<file path="config.mk">
export PLATFORM = asap7
export DESIGN_NAME = inst_mem_fetch
export DESIGN_NICKNAME = d
export VERILOG_FILES = /design/src/rtl/inst_mem_pkg.sv /design/src/rtl/inst_mem_array.sv /design/src/rtl/inst_mem_fetch.sv
export SDC_FILE = /design/constraint.sdc
export NUM_CORES = 1
export LEC_CHECK = 0
export ABC_CLOCK_PERIOD_IN_PS = 578
export BUFFER_PORTS_ARGS = -buffer_cell BUFx2_ASAP7_75t_R
export CAP_MARGIN = 20
export CORE_UTILIZATION = 59
export CORNER = WC
export DETAILED_ROUTE_END_ITERATION = 10
export PLACE_DENSITY = 0.79
export RECOVER_POWER = 50
export SYNTH_ARGS = -nofsm -noshare
export SYNTH_HDL_FRONTEND = slang
export SYNTH_SLANG_ARGS = --single-unit
</file>
<file path="constraint.sdc">
# times in ps, capacitances in fF
create_clock -name clk -period 578 [get_ports clk]
set_input_delay 115.6 -clock clk [delete_from_list [all_inputs] [get_ports clk]]
set_output_delay 115.6 -clock clk [all_outputs]
set_load 1 [all_outputs]
</file>
<file path="src/rtl/inst_mem_pkg.sv">
// Shared types and reset values for the instruction memory fetch unit.
package inst_mem_pkg;

  typedef enum logic [1:0] {
    StIdle,
    StFetch,
    StDrain,
    StDone
  } fetch_state_e;

  localparam fetch_state_e StateReset = StIdle;
  localparam logic         FlagReset  = 1'b0;

endpackage

</file>
<file path="src/rtl/inst_mem_array.sv">
// Instruction storage: one synchronous write port, one synchronous read port, no reset.
module inst_mem_array #(
  parameter int unsigned DATA_W = 8,
  parameter int unsigned DEPTH  = 16,
  localparam int unsigned ADDR_W = $clog2(DEPTH)
) (
  input  logic              clk,
  input  logic              we,
  input  logic [ADDR_W-1:0] waddr,
  input  logic [DATA_W-1:0] wdata,
  input  logic              re,
  input  logic [ADDR_W-1:0] raddr,
  output logic [DATA_W-1:0] rdata
);

  logic [DATA_W-1:0] mem [DEPTH];

  always_ff @(posedge clk) begin
    if (we) begin
      mem[waddr] <= wdata;
    end
    if (re) begin
      rdata <= mem[raddr];
    end
  end

endmodule

</file>
<file path="src/rtl/inst_mem_fetch.sv">
// Writable instruction memory with PC and valid/ready fetch sequencer.
// Optional per-word even parity when INST_MEM_PARITY_EN is defined.
module inst_mem_fetch
  import inst_mem_pkg::*;
#(
  parameter int unsigned INST_W = 8,
  parameter int unsigned DEPTH  = 16,
  localparam int unsigned ADDR_W = $clog2(DEPTH)
) (
  input  logic              clk,
  input  logic              rst_n,
  input  logic              wr_en,
  input  logic [ADDR_W-1:0] wr_addr,
  input  logic [INST_W-1:0] wr_data,
  input  logic              start,
  input  logic [ADDR_W-1:0] start_addr,
  input  logic [ADDR_W-1:0] end_addr,
  input  logic              jump_en,
  input  logic [ADDR_W-1:0] jump_addr,
  input  logic              inst_ready,
  output logic [INST_W-1:0] inst,
  output logic              inst_valid,
  output logic [ADDR_W-1:0] inst_pc,
  output logic              busy,
  output logic              done,
`ifdef INST_MEM_PARITY_EN
  output logic              par_err,
`endif
  output logic              wr_err
);

`ifdef INST_MEM_PARITY_EN
  localparam int unsigned MEM_W = INST_W + 1;
`else
  localparam int unsigned MEM_W = INST_W;
`endif

  fetch_state_e      state_q, state_d;
  logic [ADDR_W-1:0] pc_q, pc_d;
  logic [ADDR_W-1:0] end_q, end_d;
  logic [ADDR_W-1:0] inst_pc_q, inst_pc_d;
  logic              inst_valid_q, inst_valid_d;
  logic              wr_err_q, wr_err_d;
  logic              have_data_q;
  logic              mem_we, rd_en, restart, advance;
  logic [MEM_W-1:0]  mem_wdata, rd_data;

`ifdef INST_MEM_PARITY_EN
  assign mem_wdata = {^wr_data, wr_data};
`else
  assign mem_wdata = wr_data;
`endif

  inst_mem_array #(
    .DATA_W(MEM_W),
    .DEPTH (DEPTH)
  ) u_array (
    .clk  (clk),
    .we   (mem_we),
    .waddr(wr_addr),
    .wdata(mem_wdata),
    .re   (rd_en),
    .raddr(pc_q),
    .rdata(rd_data)
  );

  assign advance = !inst_valid_q || inst_ready;

  always_comb begin
    state_d      = state_q;
    pc_d         = pc_q;
    end_d        = end_q;
    inst_pc_d    = inst_pc_q;
    inst_valid_d = inst_valid_q;
    wr_err_d     = 1'b0;
    mem_we       = 1'b0;
    rd_en        = 1'b0;
    restart      = 1'b0;
    unique case (state_q)
      StIdle, StDone: begin
        // Write takes effect at this edge, ahead of the first read of a new run.
        mem_we = wr_en;
        if (start) begin
          state_d = StFetch;
          pc_d    = start_addr;
          end_d   = end_addr;
          restart = 1'b1;
        end
      end
      StFetch: begin
        wr_err_d = wr_en;
        if (jump_en) begin
          // Redirect flushes the in-flight beat, stalled or not.
          pc_d         = jump_addr;
          inst_valid_d = 1'b0;
        end else if (advance) begin
          rd_en        = 1'b1;
          inst_valid_d = 1'b1;
          inst_pc_d    = pc_q;
          if (pc_q == end_q) begin
            state_d = StDrain;
          end else begin
            pc_d = pc_q + 1'b1;
          end
        end
      end
      StDrain: begin
        if (inst_valid_q && inst_ready) begin
          inst_valid_d = 1'b0;
          state_d      = StDone;
        end
      end
    endcase
  end

  always_ff @(posedge clk or negedge rst_n) begin
    if (!rst_n) begin
      state_q      <= StateReset;
      pc_q         <= '0;
      end_q        <= '0;
      inst_pc_q    <= '0;
      inst_valid_q <= FlagReset;
      wr_err_q     <= FlagReset;
      have_data_q  <= FlagReset;
    end else begin
      state_q      <= state_d;
      pc_q         <= pc_d;
      end_q        <= end_d;
      inst_pc_q    <= inst_pc_d;
      inst_valid_q <= inst_valid_d;
      wr_err_q     <= wr_err_d;
      if (rd_en) begin
        have_data_q <= 1'b1;
      end
    end
  end

  // The array has no reset, so the read register is masked until it has been loaded.
  assign inst       = have_data_q ? rd_data[INST_W-1:0] : '0;
  assign inst_valid = inst_valid_q;
  assign inst_pc    = inst_pc_q;
  assign busy       = (state_q == StFetch);
  assign done       = (state_q == StDone);
  assign wr_err     = wr_err_q;

`ifdef INST_MEM_PARITY_EN
  logic par_bad, par_err_q;

  assign par_bad = inst_valid_q && (^rd_data);

  always_ff @(posedge clk or negedge rst_n) begin
    if (!rst_n) begin
      par_err_q <= FlagReset;
    end else if (restart) begin
      par_err_q <= 1'b0;
    end else if (par_bad) begin
      par_err_q <= 1'b1;
    end
  end

  assign par_err = par_err_q || par_bad;
`else
  logic unused_restart;
  assign unused_restart = restart;
`endif

endmodule

</file>
==> results of run 1 <==
-- cell usage after synthesis, drive strengths merged, types with 6 or more instances --
cell / count
AO21: 140
DFFHQN: 136
NAND2: 82
NOR2: 80
OA21: 74
AND2: 72
BUF: 55
INV: 23
AO221: 17
DFFASRHQN: 17
AO22: 9
OAI21: 9
OA211: 8
OA33: 8
OR2: 8
XNOR2: 7
AND3: 6
-- state kept, by name, indices dropped and copies added (netlist names) --
register,cells
have_data_q,1
inst_valid,1
pc_q,4
u_array.mem,128
u_array.rdata,8
end_q,4
state_q,2
inst_pc,4
wr_err,1
-- power by group through the flow --
stage / Combinational, mW / Sequential (mW) / Clock (mW)
floorplan: 0.462 / 0.542 / 0
global placement: 0.506 / 0.558 / 0
detailed placement: 0.512 / 0.560 / 0
CTS: 0.514 / 0.553 / 0.244
global route: 0.544 / 0.558 / 0.252
finish: 0.520 / 0.551 / 0.243
-- cell families (layout without fill, tap and decap cells) --
logic type / after synthesis / after routing / synth area share
compound gates: 270 / 270 / 0.259
simple gates: 260 / 260 / 0.227
flops: 153 / 153 / 0.436
buf+inv: 78 / 114 / 0.0653
xor+xnor: 8 / 8 / 0.0124
other cells: 1 / 17 / 0.000413
-- path summary, 6_finish.rpt --
check | from | to | slack (ps) | cells after the start
worst max-delay path | state_q[0]$_DFFE_PN0P_ | busy | 37 | 4
worst min-delay path | start | state_q[1]$_DFFE_PN0P_ | 19 | 2
worst max register to register | state_q[1]$_DFFE_PN0P_ | u_array.mem[0][7]$_DFFE_PP_ | 68 | 6
worst min register to register | u_array.rdata[0]$_DFFE_PP_ | u_array.rdata[0]$_DFFE_PP_ | 78 | 1
max in group asynchronous | rst_n | have_data_q$_DFFE_PN0P_ | 510 | 2
min in group asynchronous | rst_n | end_q[0]$_DFFE_PN0P_ | 27 | 2
-- through the flow --
stage               setup slack, ps  hold WS, ps
finish                         37.0         18.9
global route                   20.8         11.2
CTS                            10.5         2.39
detailed placement             82.8         78.3
global placement               93.0         77.5
floorplan                       146         75.3
-- layer usage --
layer  vias to the layer above  part of all wire  track usage
M1                        2678                 -            -
M2                        3778              0.38        0.249
M3                         409              0.49        0.211
M4                          55              0.10       0.0331
M5                           2             0.025       0.0261
M6                           0                 0            0
M7                           -                 0            0
-- layout make-up --
| type | instances | area [um^2] |
|---|---|---|
| Tie cell | 17 | 0.744 |
| Inverter | 23 | 1.05 |
| Clock buffer | 24 | 5.06 |
| Tap cell | 98 | 2.86 |
| Clock inverter | 8 | 0.642 |
| Timing Repair Buffer | 59 | 4.45 |
| Fill cell | 868 | 63.5 |
| Multi-Input combinational cell | 538 | 52.0 |
| Sequential cell | 153 | 46.1 |
-- repair_timing --
item | CTS | global route
hold endpoints to repair | 0 | 3
setup buffers | 0 | 7
endpoints found under the setup margin | 0 | 1
hold buffers | 0 | 1
-- critical path, stage by stage (launching register included) --
cell and delay [ps]:
DFFASRHQNx1 109, INVx1 48, NAND2x1 58, INVx2 44, BUFx2 42
==> metrics.md, run 1 <==
| Metric | Value |
|---|---|
| Status | `completed` |
| Pin count of the biggest net entering global routing | `65` |
| Rel. slew slack | `0.306` |
| Max Cap Violations | `0` |
| Syn_area_per_cell | `0.137 um^2` |
| Slew @ Worst Pin | `222 ps` |
| Leakage power | `1270 nW` |
| First DRT Iteration DRCs | `208` |
| GR Util All Layers | `0.106` |
| Clock network fraction of total power | `0.185` |
| Final Wtd Congestion | `0.579` |
| NetSw | `400 uW` |
| Max FO, Critical Path | `8` |
| Synth-to-layout area growth | `6.71%` |
| Core area | `176 um^2` |
| Most frequent cells in the layout | `DFFHQNx1, AO21x1, NOR2x1` |
| Seq cells post-synth | `153` |
| First-pass GRT wire length | `3260 um` |
| IO Count | `46` |
| WL per Instance | `2.26 um` |
| Port Buffers | `45` |
| Pins Over Slew Limit | `0` |
| CTS Buffer Depth | `2` |
| CTS tree | `done` |
| RSZ-0062 raised after global routing | `no` |
| Worst-Skew Late Latency | `124 ps` |
| Internal power | `913 uW` |
| M3 wire length | `1030 um` |
| Distinct cells, synth | `38` |
| Fin nets | `839` |
| Yosys warnings | `1` |
| Vias | `6,922` |
| Mapped cell area | `106 um^2` |
| Starting Density | `0.600` |
| H-tree Lvls | `4` |
| Worst setup EP type | `output port` |
| Worst Skew | `7.73 ps` |
| Die ar. | `237 um^2` |
| Finished Layout Cells | `920` |
| Post-route ant nets | `0` |
| FFs w/ async S/R, synth | `0.111` |
| Num CTS Buffers | `17` |
| Root Buffer | `BUFx4` |
| Detailed Routing Iterations Pass 1 | `4` |
| Top cells by area, synth | `DFFHQNx1, AO21x1, OA21x2` |
| Hold Crit Class | `in -> reg` |
| Fin crit share | `0.936` |
| CP arrival | `425 ps` |
| DP Area | `107 um^2` |
| Post-synthesis sequential area ratio | `0.436` |
| PnR Total Power | `1.31 mW` |
| Setup TNS | `0 ps` |
| Max Fclk | `1.85 GHz` |
| Gr ovfl total | `0` |
| Synth area leader | `DFFHQNx1` |
| Peak supply drop | `3.73 mV` |
| Sequential group share of total power | `0.419` |
| CTS clk-pin slew, worst paths | `23 ps` |
| P per Cell Area | `11,600 mW/mm^2` |
| CTS Sinks | `153` |
| Die Span X | `15.4 um` |
| Top-area cell type share of the netlist area | `0.375` |
| Vias/cell | `7.52` |
| Min Tclk post-route | `541 ps` |
| Vias in the first global route | `6,279` |
| Residual DRC | `0` |
| Endpoints failing setup | `0` |
| Sw Share | `0.304` |
| M4 wire len | `217 um` |
| Die height | `15.4 um` |
| Final hold violations | `0` |
| Synth Instances | `770` |
| Design area | `113 um^2` |
| Number of diodes | `0` |
| WP data required | `462 ps` |
| Gates resized, CTS repair | `0` |
| M2 wire length | `783 um` |
| Post-Route WL | `2080 um` |
| Cell row count | `49` |
| Share of cells above drive strength 1 | `0.348` |
| Crit start category | `flip-flop` |
| Ys flop type | `DFFHQNx1` |
| Placed cells | `880` |
| Most common cell after layout, fill and taps aside | `DFFHQNx1` |
| Post-layout util | `0.640` |
| Critical path class | `reg -> out` |
| Combinational power share | `0.396` |
| Post-DP HPWL | `1410 um` |
Power figures use the tool's default switching activity.
==> inputs of run 2 (changes only) <==
GPL_TIMING_DRIVEN = 0   (was unset)
==> run 2 against run 1 <==
Net effect:
- register-to-register slack better by 8 ps
- final cell count grew 4.3%
- critical path depth is 1 higher
- global-route usage is 1.7 points higher
- clock power up 3%
- flip-flop and latch count did not move
- clock-buffer cell count is 1 lower
- via count up 5.9%
- die area stayed put
- critical endpoint unchanged
- largest power group is now combinational cells
==> metrics.md, run 2 (same netlist as run 1, synthesis figures left out) <==
| Metric | Value |
|---|---|
| Status | `completed` |
| Max Fclk | `1.93 GHz` |
| Setup TNS | `0 ps` |
| Core area | `176 um^2` |
| Final hold violations | `0` |
| Worst Skew | `7.90 ps` |
| M3 GRT Util | `0.253` |
| Post-CTS Setup Inserts | `0` |
| Cell row count | `49` |
| First-pass GRT wire length | `3650 um` |
| WHS | `4.46 ps` |
| Crit start category | `flip-flop` |
| Sw Share | `0.311` |
| Most frequent cells in the layout | `DFFHQNx1, AO21x1, BUFx2` |
| Vias/cell | `7.63` |
| NetSw | `418 uW` |
| Fin crit share | `0.898` |
| Peak supply drop | `4.13 mV` |
| Internal power | `924 uW` |
| Hold Crit Class | `in -> async` |
| Reg with most FFs | `u_array.mem` |
| Fillers | `931` |
| Worst setup EP type | `output port` |
| Hold-fix buffer count after cts | `0` |
| Starting Density | `0.600` |
| Number of diodes | `0` |
| Die ar. | `237 um^2` |
| Share of cells above drive strength 1 | `0.372` |
| Sequential group share of total power | `0.406` |
| M2 usage | `0.290` |
| Pins Over Slew Limit | `0` |
| CTS tree | `done` |
| Leakage power | `1360 nW` |
| CTS Buffer Depth | `2` |
| Gates resized, CTS repair | `0` |
| Regs by FF count | `u_array.mem x128, u_array.rdata x8` |
| Slew @ Worst Pin | `144 ps` |
| Max Cap Violations | `0` |
| Port Buffers | `44` |
| Reg2Reg Setup Slack | `76 ps` |
| Worst-Skew Late Latency | `123 ps` |
| P per Cell Area | `11,600 mW/mm^2` |
| Die Span X | `15.4 um` |
| Synth-to-layout area growth | `9.74%` |
| CTS Sinks | `153` |
| Post-Route WL | `2410 um` |
| Detailed Routing Iterations Pass 1 | `4` |
| GR Util All Layers | `0.123` |
| M4 Track Usage GR | `0.0271` |
| First DRT Iteration DRCs | `190` |
| Pin count of the biggest net entering global routing | `18` |
| IO Count | `46` |
| M2 wire length | `886 um` |
| Endpoints failing setup | `0` |
| M3 wire length | `1200 um` |
| H-tree Lvls | `4` |
| Die height | `15.4 um` |
| PnR Total Power | `1.34 mW` |
| WP data required | `462 ps` |
| DP Area | `113 um^2` |
| WL per Instance | `2.51 um` |
| CTS clk-pin slew, worst paths | `25 ps` |
| Combinational power share | `0.407` |
| Design area | `116 um^2` |
| Post-DP HPWL | `1690 um` |
| Busiest grt layer | `M2` |
| Residual DRC | `0` |
| Most common cell after layout, fill and taps aside | `DFFHQNx1` |
| Largest register FFs | `128` |
| Rel. slew slack | `0.549` |
| Final Wtd Congestion | `0.591` |
| CP arrival | `403 ps` |
| Post-route ant nets | `0` |
| RSZ-0062 raised after global routing | `no` |
| Critical path class | `reg -> out` |
| Min Tclk post-route | `519 ps` |
| Vias in the first global route | `6,787` |
| Gr ovfl total | `0` |
| Num CTS Buffers | `17` |
| Vias | `7,327` |
| Max FO, Critical Path | `8` |
| M4 wire len | `277 um` |
| Clock network fraction of total power | `0.187` |
| Post-layout util | `0.658` |
| Fin nets | `879` |
| Root Buffer | `BUFx4` |
-- run 2: power groups by stage --
stage	Clock (mW)	Combinational [mW]	Sequential, mW
floorplan	0	0.462	0.542
global placement	0	0.537	0.550
detailed placement	0	0.543	0.553
CTS	0.251	0.546	0.545
global route	0.258	0.570	0.552
finish	0.251	0.547	0.545
-- run 2: worst paths after layout --
kind / from / cells after the start / to
min in group clk: start / 2 / state_q[1]$_DFFE_PN0P_
min reg2reg: u_array.rdata[7]$_DFFE_PP_ / 1 / u_array.rdata[7]$_DFFE_PP_
max reg2reg: pc_q[0]$_DFFE_PN0P_ / 7 / u_array.rdata[0]$_DFFE_PP_
min: rst_n / 1 / wr_err$_DFF_PN0_
max in group asynchronous: rst_n / 1 / pc_q[1]$_DFFE_PN0P_
max: state_q[0]$_DFFE_PN0P_ / 5 / busy
-- run 2: through the flow --
stage          instances  worst slack (ps)
2_1_floorplan        786               146
3_3_place_gp         928              89.7
3_5_place_dp         928              86.9
4_1_cts              960              57.5
5_1_grt              960              37.4
6_report             960              58.9
-- run 2: layout make-up --
type | instances | area, um^2 | share of cell area
plain buffers | 55 | 4.55 | 0.0392
clock buffers | 23 | 4.97 | 0.0428
clock inverters | 9 | 0.860 | 0.00741
inverters | 23 | 1.05 | 0.00904
multi-input cells | 538 | 51.8 | 0.446
flip-flops and latches | 153 | 46.1 | 0.397
well taps | 98 | 2.86 | 0.0246
tie cells | 17 | 0.744 | 0.00640
repair buffers | 44 | 3.21 | 0.0276
-- run 2: worst max-delay path, stage by stage, from the launching register on --
cell,delay (ps)
DFFASRHQNx1,91
BUFx6f,39
INVx2,21
NAND2x1,46
INVx2,40
BUFx2,41
-- run 2: metal layers --
layer | up-vias | share of wire
M7 | - | 0
M5 | 0 | 0.021
M1 | 2758 | -
M2 | 4014 | 0.37
M3 | 506 | 0.50
M6 | 0 | 0
M4 | 49 | 0.11
